$ cat config.mk
export PLATFORM = ihp-sg13g2
export DESIGN_NAME = metro_gate_scheduler_flat
export DESIGN_NICKNAME = d
export VERILOG_FILES = /design/src/rtl/metro_gate_scheduler_pkg.sv /design/src/rtl/metro_gate_scheduler_if.sv /design/src/rtl/metro_gate_scheduler_rr_arbiter.sv /design/src/rtl/metro_gate_scheduler.sv /design/src/flat_wrapper.sv
export SDC_FILE = /design/constraint.sdc
export NUM_CORES = 1
export LEC_CHECK = 0
export ABC_CLOCK_PERIOD_IN_PS = 1100
export BUFFER_PORTS_ARGS = -buffer_cell sg13g2_buf_2
export CORE_MARGIN = 18
export CORE_UTILIZATION = 46
export CTS_BUF_LIST = sg13g2_buf_16
export DETAILED_ROUTE_END_ITERATION = 8
export PLACE_DENSITY = 0.82
export SLEW_MARGIN = 20
export SYNTH_ARGS = -nofsm -noshare
export SYNTH_HDL_FRONTEND = slang
export SYNTH_HIERARCHICAL = 1
export SYNTH_SLANG_ARGS = --single-unit
$ cat constraint.sdc
create_clock -name clk -period 1.1 [get_ports clk]
set_clock_uncertainty 0.15 [all_clocks]
set_input_delay 0.11 -clock clk [delete_from_list [all_inputs] [get_ports clk]]
set_output_delay 0.11 -clock clk [all_outputs]
set_load 0.01 [all_outputs]
$ cat src/rtl/metro_gate_scheduler_pkg.sv
// metro_pkg
// Shared definitions for the metro gate scheduler slice:
//   - state_t        : scheduler FSM encoding, also exported to station monitoring
//   - CODE_W         : width of one lane's access code
//   - GRANT_W        : width of the exported lane index
//   - DEF_CODE_LO/HI : default inclusive window of accepted access codes
//   - code_in_window : unsigned inclusive window test used by the CHECK state
package metro_pkg;

  typedef enum logic [1:0] {
    IDLE  = 2'b00,
    CHECK = 2'b01,
    OPEN  = 2'b10,
    CLOSE = 2'b11
  } state_t;

  localparam int CODE_W  = 4;
  localparam int GRANT_W = 3;

  localparam logic [CODE_W-1:0] DEF_CODE_LO = 4'd4;
  localparam logic [CODE_W-1:0] DEF_CODE_HI = 4'd11;

  // An access code is accepted when it lies inside [lo, hi], compared unsigned.
  function automatic logic code_in_window(input logic [CODE_W-1:0] code,
                                          input logic [CODE_W-1:0] lo,
                                          input logic [CODE_W-1:0] hi);
    return (code >= lo) && (code <= hi);
  endfunction

endpackage

$ cat src/rtl/metro_gate_scheduler_if.sv
// metro_gate_scheduler_if
// Bundle between the per-lane card readers / door actuators and the scheduler.
//   lane_req   : per-lane request, held by the reader until lane_ack
//   lane_code  : 4-bit access code per lane, lane k at [4k+3:4k]
//   lane_ack   : one-cycle pulse, request captured
//   lane_deny  : one-cycle pulse, code rejected
//   door_open  : door drive, at most one bit high
//   grant_idx  : lane currently or last served
//   state_out  : scheduler FSM state for station monitoring
// Modports: master = lane/reader side, slave = scheduler side.
interface metro_gate_scheduler_if #(
  parameter int NUM_LANES = 4
);
  import metro_pkg::*;

  logic [NUM_LANES-1:0]        lane_req;
  logic [CODE_W*NUM_LANES-1:0] lane_code;
  logic [NUM_LANES-1:0]        lane_ack;
  logic [NUM_LANES-1:0]        lane_deny;
  logic [NUM_LANES-1:0]        door_open;
  logic [GRANT_W-1:0]          grant_idx;
  logic [1:0]                  state_out;

  modport master (
    output lane_req, lane_code,
    input  lane_ack, lane_deny, door_open, grant_idx, state_out
  );

  modport slave (
    input  lane_req, lane_code,
    output lane_ack, lane_deny, door_open, grant_idx, state_out
  );

endinterface

$ cat src/rtl/metro_gate_scheduler_rr_arbiter.sv
// metro_rr_arbiter
// Purely combinational round-robin pick among the eligible lanes.
//   req          : eligible request vector
//   ptr          : lane index where the search starts (held by the parent)
//   grant_onehot : one-hot of the chosen lane, zero when nothing is eligible
//   grant_idx    : index of the chosen lane
//   any_grant    : some lane was chosen
module metro_rr_arbiter
  import metro_pkg::*;
#(
  parameter int NUM_LANES = 4
) (
  input  logic [NUM_LANES-1:0] req,
  input  logic [GRANT_W-1:0]   ptr,
  output logic [NUM_LANES-1:0] grant_onehot,
  output logic [GRANT_W-1:0]   grant_idx,
  output logic                 any_grant
);

  // Walk the lanes starting at ptr and wrapping past the top; the first
  // requesting lane found wins, so the lane just after the last winner
  // always has the highest priority.
  always_comb begin
    int cand;
    grant_onehot = '0;
    grant_idx    = '0;
    any_grant    = 1'b0;
    cand         = 0;
    for (int i = 0; i < NUM_LANES; i++) begin
      cand = int'(ptr) + i;
      if (cand >= NUM_LANES) begin
        cand = cand - NUM_LANES;
      end
      if (!any_grant && req[cand]) begin
        any_grant          = 1'b1;
        grant_onehot[cand] = 1'b1;
        grant_idx          = GRANT_W'(cand);
      end
    end
  end

endmodule

$ cat src/rtl/metro_gate_scheduler.sv
// metro_gate_scheduler
// Shares one access-code check and door timer among NUM_LANES turnstile
// lanes. A lane is picked round-robin in IDLE, its code is checked in CHECK,
// and the door is then held open for OPEN_CYCLES cycles followed by one
// CLOSE guard cycle; a rejected code returns straight to IDLE with a deny.
// Ports:
//   clk : rising-edge clock
//   rst : asynchronous active-high reset, closes any door immediately
//   bus : metro_gate_scheduler_if.slave (requests, codes, ack/deny pulses,
//         door drive, grant index and exported state)
// Optional feature: define METRO_LOCKOUT_EN to lock a lane out for
// LOCKOUT_CYCLES cycles after its third consecutive denial.
module metro_gate_scheduler
  import metro_pkg::*;
#(
  parameter int                NUM_LANES      = 4,
  parameter int                OPEN_CYCLES    = 15,
  parameter logic [CODE_W-1:0] CODE_LO        = DEF_CODE_LO,
  parameter logic [CODE_W-1:0] CODE_HI        = DEF_CODE_HI,
  parameter int                LOCKOUT_CYCLES = 64
) (
  input  logic                  clk,
  input  logic                  rst,
  metro_gate_scheduler_if.slave bus
);

  localparam int TIMER_W = $clog2(OPEN_CYCLES + 1);

  state_t                 state;
  logic [GRANT_W-1:0]     ptr;
  logic [GRANT_W-1:0]     grant_q;
  logic [NUM_LANES-1:0]   gnt_q;
  logic [NUM_LANES-1:0]   ack_q;
  logic [NUM_LANES-1:0]   deny_q;
  logic [NUM_LANES-1:0]   door_q;
  logic [CODE_W-1:0]      code_q;
  logic [TIMER_W-1:0]     timer;

  logic [NUM_LANES-1:0]   eligible;
  logic [NUM_LANES-1:0]   arb_onehot;
  logic [GRANT_W-1:0]     arb_idx;
  logic                   arb_any;
  logic [GRANT_W-1:0]     ptr_next;
  logic [CODE_W-1:0]      sel_code;
  logic                   code_ok;

  assign code_ok  = code_in_window(code_q, CODE_LO, CODE_HI);
  assign ptr_next = (arb_idx == GRANT_W'(NUM_LANES - 1)) ? '0 : arb_idx + GRANT_W'(1);

`ifdef METRO_LOCKOUT_EN
  localparam int LOCK_W = $clog2(LOCKOUT_CYCLES + 1);

  logic [1:0]           deny_cnt [NUM_LANES];
  logic [LOCK_W-1:0]    lock_tmr [NUM_LANES];
  logic [NUM_LANES-1:0] locked;

  // A lane whose lockout timer is still running is invisible to the arbiter,
  // so its held request is neither acked nor lost.
  always_comb begin
    locked = '0;
    for (int k = 0; k < NUM_LANES; k++) begin
      locked[k] = (lock_tmr[k] != '0);
    end
  end

  assign eligible = bus.lane_req & ~locked;

  // Per-lane consecutive-deny bookkeeping. The verdict for the lane under
  // CHECK is known this cycle, so counting happens on the same edge that
  // produces the deny pulse. The third deny in a row arms the lockout; the
  // counter stays at two until the lockout runs out and clears it.
  always_ff @(posedge clk or posedge rst) begin
    if (rst) begin
      for (int k = 0; k < NUM_LANES; k++) begin
        deny_cnt[k] <= '0;
        lock_tmr[k] <= '0;
      end
    end else begin
      for (int k = 0; k < NUM_LANES; k++) begin
        if (lock_tmr[k] != '0) begin
          lock_tmr[k] <= lock_tmr[k] - LOCK_W'(1);
          if (lock_tmr[k] == LOCK_W'(1)) begin
            deny_cnt[k] <= '0;
          end
        end else if (state == CHECK && gnt_q[k]) begin
          if (code_ok) begin
            deny_cnt[k] <= '0;
          end else if (deny_cnt[k] == 2'd2) begin
            lock_tmr[k] <= LOCK_W'(LOCKOUT_CYCLES);
          end else begin
            deny_cnt[k] <= deny_cnt[k] + 2'd1;
          end
        end
      end
    end
  end
`else
  logic unused_lockout;

  // Without lockout every requesting lane competes; the lockout length is
  // kept only so both builds share one parameter list.
  assign eligible       = bus.lane_req;
  assign unused_lockout = |LOCKOUT_CYCLES;
`endif

  metro_rr_arbiter #(
    .NUM_LANES (NUM_LANES)
  ) u_arb (
    .req          (eligible),
    .ptr          (ptr),
    .grant_onehot (arb_onehot),
    .grant_idx    (arb_idx),
    .any_grant    (arb_any)
  );

  // Pick out the access code of whichever lane the arbiter chose so it can be
  // latched on the grant edge.
  always_comb begin
    sel_code = '0;
    for (int k = 0; k < NUM_LANES; k++) begin
      if (arb_onehot[k]) begin
        sel_code = bus.lane_code[k*CODE_W +: CODE_W];
      end
    end
  end

  // Scheduler FSM. Every output is a register so ack/deny/door change only on
  // clock edges (or immediately on reset). ack and deny default low each
  // cycle so they come out as single-cycle pulses. The door vector is copied
  // from the one-hot grant captured in IDLE, which keeps it one-hot by
  // construction. The open timer is loaded with OPEN_CYCLES-1 and the door
  // stays up through the cycle where it reads zero, giving exactly
  // OPEN_CYCLES open cycles.
  always_ff @(posedge clk or posedge rst) begin
    if (rst) begin
      state   <= IDLE;
      ptr     <= '0;
      grant_q <= '0;
      gnt_q   <= '0;
      ack_q   <= '0;
      deny_q  <= '0;
      door_q  <= '0;
      code_q  <= '0;
      timer   <= '0;
    end else begin
      ack_q  <= '0;
      deny_q <= '0;
      case (state)
        IDLE: begin
          if (arb_any) begin
            state   <= CHECK;
            grant_q <= arb_idx;
            gnt_q   <= arb_onehot;
            code_q  <= sel_code;
            ack_q   <= arb_onehot;
            ptr     <= ptr_next;
          end
        end
        CHECK: begin
          if (code_ok) begin
            state  <= OPEN;
            timer  <= TIMER_W'(OPEN_CYCLES - 1);
            door_q <= gnt_q;
          end else begin
            state  <= IDLE;
            deny_q <= gnt_q;
          end
        end
        OPEN: begin
          if (timer == '0) begin
            state  <= CLOSE;
            door_q <= '0;
          end else begin
            timer <= timer - TIMER_W'(1);
          end
        end
        CLOSE: begin
          state <= IDLE;
        end
        default: begin
          state  <= IDLE;
          door_q <= '0;
        end
      endcase
    end
  end

  assign bus.lane_ack  = ack_q;
  assign bus.lane_deny = deny_q;
  assign bus.door_open = door_q;
  assign bus.grant_idx = grant_q;
  assign bus.state_out = state;

endmodule

$ cat src/flat_wrapper.sv
// flat-port wrapper written by rule: the top's interface ports become plain ports
module metro_gate_scheduler_flat import metro_pkg::*;
#(
  parameter int                NUM_LANES      = 4,
  parameter int                OPEN_CYCLES    = 15,
  parameter logic [CODE_W-1:0] CODE_LO        = DEF_CODE_LO,
  parameter logic [CODE_W-1:0] CODE_HI        = DEF_CODE_HI,
  parameter int                LOCKOUT_CYCLES = 64
)
  (clk, rst, bus_lane_req, bus_lane_code, bus_lane_ack, bus_lane_deny, bus_door_open, bus_grant_idx, bus_state_out);
  metro_gate_scheduler_if #(.NUM_LANES(NUM_LANES)) bus_i ();
  input  logic clk;
  input  logic rst;
  input wire logic [$bits(bus_i.lane_req)-1:0] bus_lane_req;
  input wire logic [$bits(bus_i.lane_code)-1:0] bus_lane_code;
  output wire logic [$bits(bus_i.lane_ack)-1:0] bus_lane_ack;
  output wire logic [$bits(bus_i.lane_deny)-1:0] bus_lane_deny;
  output wire logic [$bits(bus_i.door_open)-1:0] bus_door_open;
  output wire logic [$bits(bus_i.grant_idx)-1:0] bus_grant_idx;
  output wire logic [$bits(bus_i.state_out)-1:0] bus_state_out;
  assign bus_i.lane_req = bus_lane_req;
  assign bus_i.lane_code = bus_lane_code;
  assign bus_lane_ack = bus_i.lane_ack;
  assign bus_lane_deny = bus_i.lane_deny;
  assign bus_door_open = bus_i.door_open;
  assign bus_grant_idx = bus_i.grant_idx;
  assign bus_state_out = bus_i.state_out;
  metro_gate_scheduler #(.NUM_LANES(NUM_LANES), .OPEN_CYCLES(OPEN_CYCLES), .CODE_LO(CODE_LO), .CODE_HI(CODE_HI), .LOCKOUT_CYCLES(LOCKOUT_CYCLES)) u_core (.clk(clk), .rst(rst), .bus(bus_i));
endmodule
$ cat ihp-sg13g2_excerpts/config.mk
# Some lines of ihp-sg13g2/config.mk
# A value set with ?= is a default, which the design's own settings replace.
export DONT_USE_CELLS += \
sg13g2_lgcp_1 \
sg13g2_sighold \
sg13g2_slgcp_1 \
sg13g2_dfrbp_2
export CORE_MARGIN ?= 17.5
export PLACE_DENSITY ?= 0.65
export MIN_ROUTING_LAYER    ?= Metal2
export MAX_ROUTING_LAYER    ?= Metal5
$ cat ihp-sg13g2_excerpts/tech.lef
# Some lines of ihp-sg13g2/lef/sg13g2_tech.lef
LAYER Metal1
  TYPE ROUTING ;
  DIRECTION HORIZONTAL ;
  PITCH 0.42 ;
  WIDTH 0.16 ;
END Metal1
LAYER Metal2
  TYPE ROUTING ;
  DIRECTION VERTICAL ;
  PITCH 0.48 ;
  WIDTH 0.20 ;
END Metal2
LAYER Metal3
  TYPE ROUTING ;
  DIRECTION HORIZONTAL ;
  PITCH 0.42 ;
  WIDTH 0.20 ;
END Metal3
LAYER Metal4
  TYPE ROUTING ;
  DIRECTION VERTICAL ;
  PITCH 0.48 ;
  WIDTH 0.20 ;
END Metal4
LAYER Metal5
  TYPE ROUTING ;
  DIRECTION HORIZONTAL ;
  PITCH 0.42 ;
  WIDTH 0.20 ;
END Metal5
# Some lines of ihp-sg13g2/lef/sg13g2_stdcell.lef
SITE CoreSite
  CLASS CORE ;
  SIZE 0.48 BY 3.78 ;
END CoreSite
$ cat ihp-sg13g2_excerpts/setRC.tcl
# Some lines of ihp-sg13g2/setRC.tcl
# kohm/um and pF/um, for estimates until the routed wires are extracted.
set_layer_rc -layer Metal2 -resistance 2.53519E-03 -capacitance 1.69121E-04
set_layer_rc -layer Metal3 -resistance 1.54329E-03 -capacitance 1.82832E-04
set_layer_rc -layer Metal4 -resistance 6.31424E-04 -capacitance 1.66454E-04
set_layer_rc -layer Metal5 -resistance 6.84051E-04 -capacitance 8.57431E-05
set_wire_rc -signal -resistance 2.07259E-03 -capacitance 1.73072E-04
set_wire_rc -clock -resistance 2.48603E-03 -capacitance 1.44812E-04
$ cat ihp-sg13g2_excerpts/cells.lib
/* An excerpt, not the whole library; the values are those that the flow read. It holds, for a
   selection of cell families, the type with the most total area after synthesis of the first run.
   Some cells of the worst setup path after layout of the first run are included. Some of that
   path's arcs have their delay table, with only the index points near the path's slews and loads.
   Where several tables fit an arc's edges, the slowest sets its delay; tables that set no delay on
   this path are left out. The other tables are samples, cut to their first index points. Everything
   else is left out. */
/* ihp-sg13g2/lib/sg13g2_stdcell_typ_1p20V_25C.lib */
library (sg13g2_stdcell_typ_1p20V_25C) {
  delay_model : table_lookup;
  capacitive_load_unit (1,pf);
  leakage_power_unit : "1pW";
  time_unit : "1ns";
  voltage_unit : "1V";
  input_threshold_pct_fall : 50;
  input_threshold_pct_rise : 50;
  nom_temperature : 25;
  nom_voltage : 1.2;
  output_threshold_pct_fall : 50;
  output_threshold_pct_rise : 50;
  slew_lower_threshold_pct_fall : 20;
  slew_lower_threshold_pct_rise : 20;
  slew_upper_threshold_pct_fall : 80;
  slew_upper_threshold_pct_rise : 80;
  operating_conditions (sg13g2_stdcell_typ_1p20V_25C) {
    process : 1;
    temperature : 25;
    voltage : 1.2;
  }
  power_lut_template (POWER_7x7ds1) {
    variable_1 : input_transition_time;
    variable_2 : total_output_net_capacitance;
  }
  lu_table_template (TIMING_DELAY_7x7ds1) {
    variable_1 : input_net_transition;
    variable_2 : total_output_net_capacitance;
  }
  power_lut_template (passive_POWER_7x1ds1) {
    variable_1 : input_transition_time;
  }
  cell (sg13g2_a22oi_1) {
    area : 10.8486;
    pin (Y) {
      direction : "output";
      function : "!((A1*A2)+(B1*B2))";
      max_capacitance : 0.3;
      timing () {
        related_pin : "B1";
        timing_sense : negative_unate;
        timing_type : combinational;
        when : "(A1 * !A2)";
        cell_rise (TIMING_DELAY_7x7ds1) {
          index_1 ("0.0186, 0.0966");
          index_2 ("0.001, 0.0234, 0.039");
          values ( \
            "0.0570122, 0.189285, 0.279486", \
            "0.0875936, 0.225227, 0.315707" \
          );
        }
      }
    }
    pin (A1) {
      direction : "input";
      capacitance : 0.00310361;
    }
    pin (A2) {
      direction : "input";
      capacitance : 0.00309569;
    }
    pin (B1) {
      direction : "input";
      capacitance : 0.00303787;
    }
    pin (B2) {
      direction : "input";
      capacitance : 0.00301539;
    }
  }
  cell (sg13g2_and2_1) {
    area : 9.072;
    cell_leakage_power : 137.61;
    pin (X) {
      direction : "output";
      function : "(A*B)";
      max_capacitance : 0.3;
      internal_power () {
        related_pin : "B";
        rise_power (POWER_7x7ds1) {
          index_1 ("0.0186, 0.0966, 0.174");
          index_2 ("0.001, 0.0234, 0.039");
          values ( \
            "0.00794628, 0.00835555, 0.00835794", \
            "0.00769558, 0.00806195, 0.00815991", \
            "0.00764991, 0.00795531, 0.00799066" \
          );
        }
      }
    }
    pin (A) {
      direction : "input";
      capacitance : 0.00254256;
    }
    pin (B) {
      direction : "input";
      capacitance : 0.00253612;
    }
  }
  cell (sg13g2_dfrbpq_1) {
    area : 48.9888;
    cell_leakage_power : 510.516;
    pin (Q) {
      direction : "output";
      function : "IQ";
      max_capacitance : 0.3;
    }
    pin (CLK) {
      direction : "input";
      capacitance : 0.00276968;
      internal_power () {
        rise_power (passive_POWER_7x1ds1) {
          index_1 ("0.0186, 0.0966, 0.174");
          values ( \
            "0.0110468, 0.0106605, 0.0106869" \
          );
        }
      }
    }
    pin (D) {
      direction : "input";
      capacitance : 0.00141962;
    }
    pin (RESET_B) {
      direction : "input";
      capacitance : 0.00508666;
    }
    ff (IQ,IQN) {
      clear : "RESET_B'";
      clocked_on : "CLK";
      next_state : "D";
    }
  }
  cell (sg13g2_dfrbpq_2) {
    area : 50.8032;
    pin (Q) {
      direction : "output";
      function : "IQ";
      max_capacitance : 0.6;
      timing () {
        related_pin : "CLK";
        timing_sense : non_unate;
        timing_type : rising_edge;
        cell_rise (TIMING_DELAY_7x7ds1) {
          index_1 ("0.0186, 0.0966");
          index_2 ("0.001, 0.0468");
          values ( \
            "0.167479, 0.239245", \
            "0.205028, 0.276785" \
          );
        }
      }
    }
    pin (CLK) {
      direction : "input";
      capacitance : 0.00277906;
    }
    pin (D) {
      direction : "input";
      capacitance : 0.00142328;
    }
    pin (RESET_B) {
      direction : "input";
      capacitance : 0.00513072;
    }
    ff (IQ,IQN) {
      clear : "RESET_B'";
      clocked_on : "CLK";
      next_state : "D";
    }
  }
  cell (sg13g2_mux2_1) {
    area : 18.144;
    cell_leakage_power : 246.339;
    pin (X) {
      direction : "output";
      function : "(!S*A0)+(S*A1)";
      max_capacitance : 0.3;
    }
    pin (A0) {
      direction : "input";
      capacitance : 0.00278055;
    }
    pin (A1) {
      direction : "input";
      capacitance : 0.00288461;
    }
    pin (S) {
      direction : "input";
      capacitance : 0.00505031;
    }
  }
  cell (sg13g2_nor2b_2) {
    area : 12.7008;
    pin (Y) {
      direction : "output";
      function : "!(A+!B_N)";
      max_capacitance : 0.6;
      timing () {
        related_pin : "B_N";
        timing_sense : positive_unate;
        timing_type : combinational;
        cell_rise (TIMING_DELAY_7x7ds1) {
          index_1 ("0.0186, 0.0966");
          index_2 ("0.001, 0.0468, 0.078");
          values ( \
            "0.0785573, 0.213982, 0.30378", \
            "0.116584, 0.252127, 0.34221" \
          );
        }
      }
    }
    pin (A) {
      direction : "input";
      capacitance : 0.00567165;
    }
    pin (B_N) {
      direction : "input";
      capacitance : 0.00268047;
    }
  }
  cell (sg13g2_o21ai_1) {
    area : 9.072;
    cell_leakage_power : 126.64;
    pin (Y) {
      direction : "output";
      function : "!((A1+A2)*B1)";
      max_capacitance : 0.3;
      timing () {
        related_pin : "A2";
        timing_sense : negative_unate;
        timing_type : combinational;
        cell_fall (TIMING_DELAY_7x7ds1) {
          index_1 ("0.0186, 0.0966");
          index_2 ("0.001, 0.0234, 0.039");
          values ( \
            "0.0393224, 0.133673, 0.19786", \
            "0.0625656, 0.168741, 0.233757" \
          );
        }
      }
    }
    pin (A1) {
      direction : "input";
      capacitance : 0.00337155;
    }
    pin (A2) {
      direction : "input";
      capacitance : 0.0033406;
    }
    pin (B1) {
      direction : "input";
      capacitance : 0.00320963;
    }
  }
}
## Word level (Yosys, flattened, before mapping)

Cells that the tools add are included.

- Output and inout bits: 17
- Word-level logic and storage cells: 116
- Input port bits: 22
- Bits in registers: 32

- Reductions and logical operators: 18
- Mux-type cells: 55
- Eq/ne operators: 8
- $lt $le $gt $ge: 14
- Add/sub/neg operators: 9
- Bitwise operators: 3

Operator list:

| operator | number |
|---|---|
| $ge 32x1->1 const B | 4 |
| $lt 32x4->1 const B | 4 |
| $mux 32 | 4 |
| $mux 4 | 16 |
| $ge 4x3->1 const B | 4 |
| $mux 1 | 16 |
| $pmux 4 s2 | 2 |
| $mux 3 | 5 |
| $sub 4x3->5 const B | 3 |
| $or 4x4->4 | 3 |
| $add 3x2->4 const B | 2 |
| $bmux 1 s2 | 4 |
| $demux 1 s2 | 4 |
| $logic_and 1x1->1 | 8 |
| $pmux 2 s4 | 1 |
| $mux 2 | 3 |
| $ne 2x1->1 const B | 3 |
| $reduce_and 3->1 | 2 |
| $add 3x1->4 const B | 1 |
| $eq 2x2->1 const B | 2 |
| $le 4x4->1 const B | 1 |
| $logic_not 4->1 | 1 |
| $reduce_and 2->1 | 2 |
| $sub 3x3->4 const B | 1 |
| other kinds (9) | 11 |

## Logic depth before layout (Yosys ltp)

Gate-level depths: netlist of the first run.

- Word-level depth: 19
- Gate-level depth with buffers: 7
- Gate-level depth less buffers: 7

## Modules after synthesis

The synthesis of the first run kept the hierarchy.

By module, submodules not included:

| module | area each (um2) | cells each | instances |
|---|---|---|---|
| metro_gate_scheduler | 2248.0 | 105 | 1 |
| metro_rr_arbiter | 370.1 | 41 | 1 |

## Least setup slack after synthesis of the first run

Ideal clock, no wire load.

- Path kind: reg-to-reg
- From: register u_core.state[0] (netlist: u_core/bus.state_out[0])
- To: register u_core.door_q[0] (netlist: u_core/bus.door_open[0])
- Buffers on the path: 0
- Arrival: 0.929 ns
- Slack: -0.101 ns
- Period minus slack after synthesis: 1.201 ns
- Cell stages (with the launch flop): 5
- Path through: dfrbpq_1 -> nand2b_2 -> or2_2 -> o21ai_1 -> mux2_1

- Cells in the longest elaborated chain, start to end: 3

Ends and longest elaborated chain:

| what | line | text |
|---|---|---|
| start: declaration | metro_gate_scheduler.sv:29 | `state_t state;` |
| start signal: assignment | metro_gate_scheduler.sv:136 | `state <= IDLE;` |
| start signal: assignment | metro_gate_scheduler.sv:151 | `state <= CHECK;` |
| start signal: assignment | metro_gate_scheduler.sv:161 | `state <= OPEN;` |
| $eq 2x1->1 or $eq 2x2->1 (tied branches) | metro_gate_scheduler.sv:148 | `case (state)` |
| $ne 2x1->1 (no source line) or $reduce_bool 2->1 (tied branches) | -- |  |
| $reduce_and 3->1 (no source line) | -- |  |
| end signal: assignment | metro_gate_scheduler.sv:163 | `door_q <= gnt_q;` |
| end: declaration | metro_gate_scheduler.sv:35 | `logic [NUM_LANES-1:0] door_q;` |

Several ways; a longest one is shown, not always the timed one.
A chain may end at the register's enable or synchronous reset.

## Worst setup path after layout of the first run

- From: register u_core.ptr[1]
- To: register u_core.code_q[2]

- Cells in the longest elaborated chain, start to end: 19

Ends and longest elaborated chain:

| what | line | text |
|---|---|---|
| start: declaration | metro_gate_scheduler.sv:30 | `logic [GRANT_W-1:0] ptr;` |
| start signal: assignment | metro_gate_scheduler.sv:156 | `ptr <= ptr_next;` |
| branches (longest 14 deep; another with $ge 32x1->1) | -- |  |
| $mux 4 (*) | metro_gate_scheduler_rr_arbiter.sv:34 | `if (!any_grant && req[cand]) begin` |
| via u_core.arb_onehot[0] | metro_gate_scheduler.sv:40 | `logic [NUM_LANES-1:0] arb_onehot;` |
| $mux 4 (*) (4 in series) | metro_gate_scheduler.sv:121 | `if (arb_onehot[k]) begin` |
| end signal: assignment | metro_gate_scheduler.sv:154 | `code_q <= sel_code;` |
| end: declaration | metro_gate_scheduler.sv:36 | `logic [CODE_W-1:0] code_q;` |

Mark *: on every way through the listed nets, which the timed path passes. The select of a mux whose other input is x is not followed.

## Use of the excerpt's cells after synthesis of the first run

Cells by type:

| cell type | number | total area (um2) |
|---|---|---|
| dfrbpq_1 | 30 | 1469.7 |
| and2_1 | 15 | 136.1 |
| o21ai_1 | 15 | 136.1 |
| mux2_1 | 7 | 127.0 |
| a22oi_1 | 4 | 43.4 |
| nor2b_2 | 1 | 12.7 |
| types not in the excerpt (18) | 74 | 693.1 |
| all cells | 146 | 2618.0 |

## Worst setup path after layout of the first run, arc by arc

Loads are pin plus wire capacitance. Wire resistance can move a delay away from a plain table lookup.

- Path kind: reg-to-reg
- Launch clock arrival: 0.1549 ns

Arcs:

| cell type | timing arc | transitions | input wire delay (ns) | slew at the input (ns) | fanout | output load (pF) | arc delay (ns) |
|---|---|---|---|---|---|---|---|
| dfrbpq_2 | CLK to Q | rise to rise | 0.0000 | 0.0205 | 7 | 0.0352 | 0.2215 |
| and2_1 | A to X | rise to rise | 0.0008 | 0.0819 | 1 | 0.0047 | 0.1038 |
| o21ai_1 | A2 to Y | rise to fall | 0.0000 | 0.0338 | 1 | 0.0043 | 0.0581 |
| a21oi_1 | A1 to Y | fall to rise | 0.0000 | 0.0515 | 2 | 0.0063 | 0.0898 |
| nor2b_2 | B_N to Y | rise to rise | 0.0000 | 0.0788 | 2 | 0.0074 | 0.1267 |
| a221oi_1 | B2 to Y | rise to fall | 0.0001 | 0.0553 | 1 | 0.0042 | 0.0779 |
| or3_1 | B to X | fall to fall | 0.0000 | 0.0829 | 1 | 0.0051 | 0.1650 |
| a22oi_1 | B1 to Y | fall to rise | 0.0000 | 0.0395 | 1 | 0.0039 | 0.0827 |

- Arrival: 1.0815 ns
- Data required time: 0.9770 ns
- Slack: -0.1044 ns

==> results of run 1 <==
cells in the final DEF, fill, tap and decap left out, types with 7 or more instances in the layout:
cell / n
and2_1: 12
buf_1: 41
buf_16: 9
buf_2: 34
dfrbpq_1: 25
inv_1: 13
mux2_1: 7
nand2_1: 7
nor2b_1: 7
o21ai_1: 15
routing by layer:
metal	GRT usage	routed length, µm	vias to the layer above
Metal1	-	-	708
Metal2	0.201	3500	637
Metal3	0.0754	1850	53
Metal4	0	265	0
Metal5	0	0	-
stage by stage:
stage / worst slack, ns / cells / setup TNS (ns) / total power [mW] / utilization
finish: -0.104 / 238 / -0.493 / 5.40 / 0.703
global route: -0.177 / 238 / -1.26 / 5.64 / 0.703
CTS: -0.0859 / 235 / -0.370 / 5.32 / 0.693
detailed placement: -0.0952 / 211 / -0.319 / 3.58 / 0.593
global placement: -0.0570 / 211 / -0.142 / 3.49 / 0.593
floorplan: -0.0827 / 146 / -0.341 / 3.00 / -
critical path: cells and delay by family, from the launching register on:
family / cells / cell delay, ns
AOI/OAI and AO/OA: 4 / 0.31
DFF: 1 / 0.22
and+or+nand+nor: 3 / 0.39
final cells by class:
type / instances / area, µm²
Sequential cell: 30 / 1480
Timing Repair Buffer: 78 / 668
Fill cell: 239 / 1600
Multi-Input combinational cell: 106 / 1140
Inverter: 8 / 47.2
Clock buffer: 9 / 408
Clock inverter: 7 / 38.1
cell families after synthesis:
| family | after synthesis | synth area share |
|---|---|---|
| AOI/OAI and AO/OA | 38 | 0.154 |
| xor gates and xnor gates | 2 | 0.0111 |
| buffers and inverters | 10 | 0.0222 |
| DFF | 30 | 0.561 |
| muxes | 7 | 0.0485 |
| and+or+nand+nor | 59 | 0.203 |
final timing paths:
kind,end,slack (ns)
max,u_core/code_q[2],-0.10
max reg2reg,u_core/code_q[2],-0.10
min reg2reg,u_core/bus.lane_deny[0],0.15
min,u_core/code_q[3],0.02
min in group asynchronous,u_core/gnt_q[0],0.14
max in group asynchronous,u_core/bus.state_out[0],0.34
power by group through the flow:
stage | clock (mW) | sequential, mW | combinational (mW)
final | 1.62 | 2.21 | 1.58
after global routing | 1.68 | 2.24 | 1.73
after CTS | 1.63 | 2.20 | 1.49
after detailed placement | 0 | 2.20 | 1.38
after global placement | 0 | 2.18 | 1.31
after floorplan | 0 | 2.21 | 0.784
flip-flops by register name (all words and copies together), names as in the netlist:
| name | cells |
|---|---|
| u_core/bus.door_open | 4 |
| u_core/bus.lane_ack | 4 |
| u_core/bus.lane_deny | 4 |
| u_core/gnt_q | 4 |
| u_core/timer | 4 |
| u_core/bus.grant_idx | 3 |
| u_core/ptr | 3 |
| u_core/bus.state_out | 2 |
| u_core/code_q | 2 |
timing repair:
item | 4_1_cts | 5_1_grt
setup buffers | 9 | 7
endpoints found under the setup margin | 11 | 20
pin swaps | 6 | 19
gates resized for setup | 6 | 11
endpoints found under the hold margin | 0 | 0
==> results.sh, run 1 <==
export IMPL_status="complete, but fails checks"
export IMPL_violations="setup timing"
export IMPL_final_setup_viol_count=12
export IMPL_rows=19
export IMPL_power_clock_fraction=0.299
export IMPL_power_density_nw_per_um2=1430
export IMPL_p_switching_mw=1.34
export IMPL_wire_per_inst_um=23.6
export IMPL_core_um2=5380
export IMPL_dieArea_um2=12400
export IMPL_worstPathMaxFanout=7
export IMPL_start_util=0.487
export IMPL_dp_hpwl_mm=4.04
export IMPL_first_iter_violations=84
export IMPL_crit_type="reg -> reg"
export IMPL_clk_pin_slew_worst_paths_ns=0.02
export IMPL_drv_slew=0
export IMPL_setup_ws_ns=-0.104
export IMPL_firstDrtPassIters=4
export IMPL_layout_nets=255
export IMPL_placed_cell_area_um2=3190
export IMPL_num_vias=1398
export IMPL_drv_fanout=0
export IMPL_cp_startpoint="u_core/ptr[1]"
export IMPL_yosys_area_top_type="dfrbpq_1"
export IMPL_cp_end_kind="register"
export IMPL_yosysUniqueCellTypes=24
export IMPL_cp_slowest_cell="dfrbpq_2"
export IMPL_yosysSeqAreaShare=0.561
export IMPL_timing_hold_ws_ns=0.0215
export IMPL_clkSinkCount=30
export IMPL_htree_levels=3
export IMPL_crit_required_ns=0.98
export IMPL_clockRootBuffer="buf_16"
export IMPL_synth_area_um2=2620
export IMPL_min_from="bus_lane_code[15]"
export IMPL_grt_overflow_total=0
export IMPL_cp_arrival_ns=1.08
export IMPL_finalHoldViolations=0
export IMPL_via_per_inst=5.87
export IMPL_peakVddDrop_mv=15.3
export IMPL_hp_class="in -> reg"
export IMPL_grt_pass1_vias=1339
export IMPL_synth_nets=168
export IMPL_slew_limit_headroom=0.903
export IMPL_post_synth_cell_area_avg_um2=17.9
export IMPL_antenna_left=0
export IMPL_max_freq_mhz=830
export IMPL_synth_area_leaders="dfrbpq_1, and2_1, o21ai_1, mux2_1, nor2b_1"
export IMPL_port_buffers=30
export IMPL_routed_wl_mm=5.62
export IMPL_netlist_area_leader_share=0.561
export IMPL_holdPathStages=3
export IMPL_maxCapViolCount=0
export IMPL_worst_setup_path_start_kind="register"
export IMPL_grt_max_degree=9
export IMPL_critPathMaxStageDelay_ns=0.22
export IMPL_synthCells=146
export IMPL_leakagePower_nw=134
export IMPL_path_cells="and2_1 -> o21ai_1 -> a21oi_1 -> nor2b_2 -> a221oi_1 -> or3_1 -> a22oi_1"
export IMPL_synth_most_common_cell="dfrbpq_1"
export IMPL_cts_buffer_depth=2
export IMPL_ys_warn_count=5
export IMPL_r2r_start="u_core/ptr[1]"
export IMPL_p_sw_frac=0.248
export IMPL_ctsHoldBuffers=0
export IMPL_grt_pass1_wl_mm=8.78
export IMPL_worst_pin_slew_ns=0.244
export IMPL_combPwrFrac=0.292
export IMPL_route_detailed_drc=0
export IMPL_synthTopCellsByCount="dfrbpq_1, and2_1, o21ai_1"
export IMPL_pwr_share_seq=0.409
export IMPL_io_pin_count=39
export IMPL_die_y_um=111
export IMPL_synth_ff_type="dfrbpq_1"
export IMPL_ys_ff_latch=30
export IMPL_rsz0062_at_grt="true"
export IMPL_diodes=0
export IMPL_cts_tree="done"
export IMPL_dieWidth_um=111
export IMPL_clk_insertion_delay_late_ns=0.16
export IMPL_intPower_mw=4.06
export IMPL_final_cell_area_um2=3780
export IMPL_post_route_period_util=1.09
export IMPL_syn_to_final_growth_pct=44.4
export IMPL_drive_above_1_share=0.298
export IMPL_gp_congestion=0.490
export IMPL_post_route_min_period_ns=1.20
export IMPL_reg2reg_depth=7
export IMPL_cts_made_buffers=9
export IMPL_grtUsageTotal=0.0648
export IMPL_taps=0
export IMPL_antenna_found_initial=0
Power figures use the tool's default switching activity.
==> inputs of run 2 (changes only) <==
--- a/config.mk
+++ b/config.mk
@@ -6,12 +6,13 @@
 export NUM_CORES = 1
 export LEC_CHECK = 0
 export ABC_CLOCK_PERIOD_IN_PS = 1100
-export BUFFER_PORTS_ARGS = -buffer_cell sg13g2_buf_2
+export BUFFER_PORTS_ARGS = -buffer_cell sg13g2_buf_4
 export CORE_MARGIN = 18
-export CORE_UTILIZATION = 46
+export CORE_UTILIZATION = 48
 export CTS_BUF_LIST = sg13g2_buf_16
 export DETAILED_ROUTE_END_ITERATION = 8
-export PLACE_DENSITY = 0.82
+export GPL_TIMING_DRIVEN = 0
+export PLACE_DENSITY = 0.85
 export SLEW_MARGIN = 20
 export SYNTH_ARGS = -nofsm -noshare
 export SYNTH_HDL_FRONTEND = slang
==> results.sh, run 2 (synthesis results as in run 1) <==
export IMPL_status="complete, but fails checks"
export IMPL_violations="setup timing"
export IMPL_wire_per_inst_um=27.3
export IMPL_worstPathMaxFanout=6
export IMPL_layout_nets=249
export IMPL_dp_cells=186
export IMPL_power_density_nw_per_um2=1450
export IMPL_crit_type="reg -> reg"
export IMPL_post_route_period_util=1.18
export IMPL_core_um2=5270
export IMPL_cp_startpoint="u_core/ptr[1]"
export IMPL_intPower_mw=4.27
export IMPL_p_sw_frac=0.256
export IMPL_rows=19
export IMPL_p_total_mw=5.74
export IMPL_port_buffers=30
export IMPL_drv_slew=0
export IMPL_dieWidth_um=110
export IMPL_cp_num_buf_inv=1
export IMPL_cp_end_kind="register"
export IMPL_route_detailed_drc=0
export IMPL_drv_fanout=0
export IMPL_cts_tree="done"
export IMPL_max_freq_mhz=773
export IMPL_drive_above_1_share=0.346
export IMPL_fillers=194
export IMPL_worst_pin_slew_ns=0.231
export IMPL_gp_congestion=0.486
export IMPL_diodes=0
export IMPL_io_pin_count=39
export IMPL_cts_made_buffers=9
export IMPL_finalHoldViolations=0
export IMPL_firstDrtPassIters=4
export IMPL_start_util=0.496
export IMPL_grt_overflow_total=0
export IMPL_clk_insertion_delay_late_ns=0.16
export IMPL_r2r_start="u_core/ptr[1]"
export IMPL_dp_hpwl_mm=3.76
export IMPL_ctsHoldBuffers=0
export IMPL_clk_pin_slew_worst_paths_ns=0.02
export IMPL_combPwrFrac=0.329
export IMPL_final_common_cell="buf_1"
export IMPL_cts_buffer_depth=2
export IMPL_setup_ws_ns=-0.194
export IMPL_final_cell_mix="buf_1, buf_4, dfrbpq_1"
export IMPL_grt_max_degree=9
export IMPL_post_route_min_period_ns=1.29
export IMPL_syn_to_final_growth_pct=51.2
export IMPL_grt_pass1_vias=1351
export IMPL_htree_levels=3
export IMPL_power_clock_fraction=0.284
export IMPL_die_y_um=110
export IMPL_routed_wl_mm=6.31
export IMPL_final_cells=231
export IMPL_antenna_found_initial=0
export IMPL_taps=0
export IMPL_antenna_left=0
export IMPL_grt_pass1_wl_mm=8.99
export IMPL_num_vias=1522
export IMPL_final_setup_viol_count=19
export IMPL_clkSinkCount=30
export IMPL_dieArea_um2=12100
export IMPL_cp_slowest_cell="dfrbpq_2"
export IMPL_path_cells="buf_8 -> and2_1 -> or2_2 -> a21oi_2 -> nor2b_2 -> a221oi_1 -> or3_1 -> a22oi_1"
export IMPL_slew_limit_headroom=0.908
export IMPL_grtUsageTotal=0.0691
export IMPL_min_from="bus_lane_code[15]"
export IMPL_peakVddDrop_mv=39.7
export IMPL_crit_required_ns=0.98
export IMPL_critPathTopFamily="simple AND/OR/NAND/NOR gates"
export IMPL_clockRootBuffer="buf_16"
export IMPL_via_per_inst=6.59
export IMPL_leakagePower_nw=127
export IMPL_hp_class="in -> reg"
export IMPL_critPathMaxStageDelay_ns=0.20
export IMPL_worst_setup_path_start_kind="register"
export IMPL_p_switching_mw=1.47
export IMPL_rsz0062_at_grt="true"
export IMPL_pwr_share_seq=0.386
export IMPL_first_iter_violations=138
export IMPL_cp_arrival_ns=1.17
export IMPL_maxCapViolCount=0
[run 2: repair_timing]
action / CTS / global route
setup buffers: 17 / 14
pin swaps: 14 / 13
gates resized for setup: 23 / 14
endpoints found under the setup margin: 20 / 22
[run 2: power groups by stage]
stage | logic [mW] | clock network (mW) | registers [mW]
floorplan | 0.784 | 0 | 2.21
global placement | 1.18 | 0 | 2.21
detailed placement | 1.32 | 0 | 2.20
CTS | 1.59 | 1.63 | 2.21
global route | 2.05 | 1.69 | 2.25
finish | 1.89 | 1.63 | 2.22
[run 2: area by class of cell]
class	instances	area [µm²]	share of cell area
sequential	30	1480	0.375
multi-input combinational	106	1150	0.291
timing repair buffer	70	818	0.207
clock buffer	9	408	0.103
inverter	8	50.8	0.0128
clock inverter	6	32.7	0.00825
buffer	2	14.5	0.00367
[run 2: path summary, 6_finish.rpt]
| kind | to | slack (ns) | cells after the start |
|---|---|---|---|
| max reg2reg | u_core/code_q[2] | -0.19 | 8 |
| max in group asynchronous | u_core/bus.grant_idx[1] | 0.34 | 4 |
| min reg2reg | u_core/bus.lane_deny[3] | 0.14 | 1 |
| min | u_core/code_q[3] | 0.02 | 3 |
| min in group asynchronous | u_core/bus.lane_deny[2] | 0.16 | 3 |
| max | u_core/code_q[2] | -0.19 | 8 |
[run 2: worst min-delay path, delay by kind of cell]
kind / cells / cell delay, ns
buffers and inverters: 1 / 0.06
AO/OA/AOI/OAI: 2 / 0.12
[run 2: metrics by stage]
stage                     TNS (ns)  setup WS (ns)  cell area (µm²)   util  hold slack [ns]
after floorplan             -0.341        -0.0827             2630      -            0.102
final                        -1.69         -0.194             3960  0.751           0.0228
after global routing         -2.86         -0.266             3960  0.751           0.0514
after CTS                   -0.585         -0.133             3790  0.718           0.0178
after detailed placement     -4.05         -0.279             3140  0.596            0.130
after global placement       -3.42         -0.150             3070  0.582            0.130
[run 2: layer usage]
layer   GRT usage  wire length (µm)
Metal2      0.201              3360
Metal3     0.0896              2210
Metal4    0.00161               734
Metal5          0                 0
==> inputs of run 3 (changes only) <==
--- a/config.mk
+++ b/config.mk
@@ -16,5 +16,4 @@
 export SLEW_MARGIN = 20
 export SYNTH_ARGS = -nofsm -noshare
 export SYNTH_HDL_FRONTEND = slang
-export SYNTH_HIERARCHICAL = 1
 export SYNTH_SLANG_ARGS = --single-unit
==> results.sh, run 3 <==
export IMPL_drive_above_1_share=0.281
export IMPL_synth_area_leaders="dfrbpq_1, o21ai_1, a21o_1, inv_1, a22oi_1"
export IMPL_ys_warn_count=1
export IMPL_finalHoldViolations=0
export IMPL_worstPathMaxFanout=3
export IMPL_io_pin_count=39
export IMPL_yosysUniqueCellTypes=29
export IMPL_final_cell_area_um2=3940
export IMPL_crit_required_ns=0.97
export IMPL_gp_congestion=0.530
export IMPL_min_from="bus_lane_code[3]"
export IMPL_dp_hpwl_mm=3.93
export IMPL_grt_overflow_total=0
export IMPL_clkSinkCount=29
export IMPL_dieArea_um2=12200
export IMPL_p_total_mw=5.57
export IMPL_post_route_min_period_ns=1.17
export IMPL_post_route_period_util=1.06
export IMPL_grt_pass1_vias=1427
export IMPL_final_cell_mix="buf_4, buf_1, dfrbpq_1"
export IMPL_maxCapViolCount=0
export IMPL_route_detailed_drc=0
export IMPL_num_vias=1474
export IMPL_diodes=0
export IMPL_start_util=0.503
export IMPL_clk_insertion_delay_late_ns=0.15
export IMPL_via_per_inst=6.27
export IMPL_crit_type="reg -> reg"
export IMPL_wire_per_inst_um=24.7
export IMPL_dieWidth_um=111
export IMPL_rows=19
export IMPL_r2r_end="u_core.timer[0]"
export IMPL_ys_ff_latch=29
export IMPL_core_um2=5310
export IMPL_peakVddDrop_mv=26.5
export IMPL_crit_path_end="u_core.timer[0]"
export IMPL_reg2reg_depth=7
export IMPL_r2r_start="u_core.code_q[2]"
export IMPL_final_setup_viol_count=14
export IMPL_syn_to_final_growth_pct=47.5
export IMPL_cts_tree="done"
export IMPL_worst_setup_path_start_kind="register"
export IMPL_synth_most_common_cell="dfrbpq_1"
export IMPL_grt_pass1_wl_mm=9.01
export IMPL_antenna_left=0
export IMPL_routed_wl_mm=5.80
export IMPL_cp_startpoint="u_core.code_q[2]"
export IMPL_yosys_area_top_type="dfrbpq_1"
export IMPL_netlist_area_leader_share=0.532
export IMPL_layout_nets=256
export IMPL_clk_pin_slew_worst_paths_ns=0.02
export IMPL_cts_made_buffers=9
export IMPL_synthTopCellsByCount="dfrbpq_1, o21ai_1, inv_1"
export IMPL_drv_slew=0
export IMPL_antenna_found_initial=0
export IMPL_violations="setup timing"
export IMPL_synth_ff_type="dfrbpq_1"
export IMPL_regToRegSetupSlack_ns=-0.07
export IMPL_power_density_nw_per_um2=1420
export IMPL_max_freq_mhz=858
export IMPL_status="complete, but fails checks"
export IMPL_cp_arrival_ns=1.04
export IMPL_cts_buffer_depth=2
export IMPL_drv_fanout=0
export IMPL_synth_nets=182
export IMPL_htree_levels=3
export IMPL_worst_pin_slew_ns=0.266
export IMPL_rsz0062_at_grt="true"
export IMPL_yosysSeqAreaShare=0.532
export IMPL_firstDrtPassIters=4
export IMPL_synth_area_um2=2670
export IMPL_final_common_cell="buf_4"
export IMPL_port_buffers=28
export IMPL_grt_max_degree=9
export IMPL_leakagePower_nw=127
export IMPL_taps=0
export IMPL_synthCells=160
export IMPL_clockRootBuffer="buf_16"
export IMPL_grtUsageTotal=0.0661
export IMPL_hp_class="in -> reg"
export IMPL_post_synth_cell_area_avg_um2=16.7
export IMPL_placed_cell_area_um2=3160
export IMPL_first_iter_violations=94
export IMPL_die_y_um=111
export IMPL_cp_end_kind="register"
export IMPL_setup_ws_ns=-0.0658
export IMPL_slew_limit_headroom=0.894
## run 3: changes by cell type in the layout (fill, tap and decap cells not counted), moves of 4 or more
cell / previous run / this run
and2_1: 15 / 8
buf_2: 6 / 2
dfrbpq_2: 8 / 4
inv_1: 12 / 17
mux2_1: 7 / 1
nand3_1: 3 / 8
o21ai_1: 15 / 22
## run 3: how the worst min path moves through the flow
stage,to,slack [ns],depth (start not counted)
after global routing,u_core.code_q[3],0.02,3
after detailed placement,u_core.bus.lane_deny[2],0.13,1
after global placement,u_core.bus.lane_deny[0],0.13,1
after floorplan,u_core.code_q[2],0.09,2
after CTS,u_core.code_q[3],0.01,3
final,u_core.code_q[3],0.01,3
## run 3: worst max-delay path: stages (launching register included)
cell and delay (ns):
dfrbpq_1 0.18, xor2_1 0.14, nand3b_1 0.15, buf_2 0.13
buf_1 0.07, buf_1 0.09, nand3_1 0.06, o21ai_1 0.07
## run 3: where the power goes
part           total (mW)  internal, mW  switching (mW)
sequential           2.17          1.97           0.194
clock                1.58          1.19           0.388
combinational        1.83         0.997           0.829
total                5.57          4.16            1.41
## run 3: routing by layer
layer	share of wire	routed length [µm]	global-route usage
Metal2	0.55	3190	0.186
Metal5	0.0017	10	0
Metal3	0.38	2210	0.0866
Metal4	0.067	390	0.00673
## run 3: cell families after synthesis
kind of cell	synth area share
AOI/OAI and AO/OA	0.173
xor gates and xnor gates	0.00544
buffers and inverters	0.0747
DFF	0.532
muxes	0.00679
and+or+nand+nor	0.208
## run 3: final cells by class
| cell class | count | area (µm²) |
|---|---|---|
| plain buffers | 7 | 131 |
| fillers | 213 | 1370 |
| flip-flops and latches | 29 | 1430 |
| clock buffers | 9 | 408 |
| clock inverters | 3 | 16.3 |
| repair buffers | 63 | 793 |
| multi-input cells | 109 | 1080 |
| inverters | 15 | 83.5 |
## run 3: stage by stage
step | setup TNS (ns) | worst slack (ns) | hold WS, ns | utilization | cells
final | -0.363 | -0.0658 | 0.0149 | 0.742 | 235
after detailed placement | -5.56 | -0.464 | 0.125 | 0.595 | 199
after global routing | -1.74 | -0.163 | 0.0193 | 0.742 | 235
after CTS | -0.0247 | -0.0247 | 0.0126 | 0.715 | 226
after global placement | -2.04 | -0.0692 | 0.125 | 0.580 | 188
after floorplan | 0 | 0.0163 | 0.0927 | - | 160
## run 3: repair_timing
| item | 4_1_cts | 5_1_grt |
|---|---|---|
| pin swaps | 7 | 16 |
| hold buffers | 0 | 0 |
| setup endpoints to repair | 22 | 21 |
| setup buffers | 15 | 11 |
| endpoints found under the hold margin | 0 | 0 |
| resized for setup | 20 | 10 |
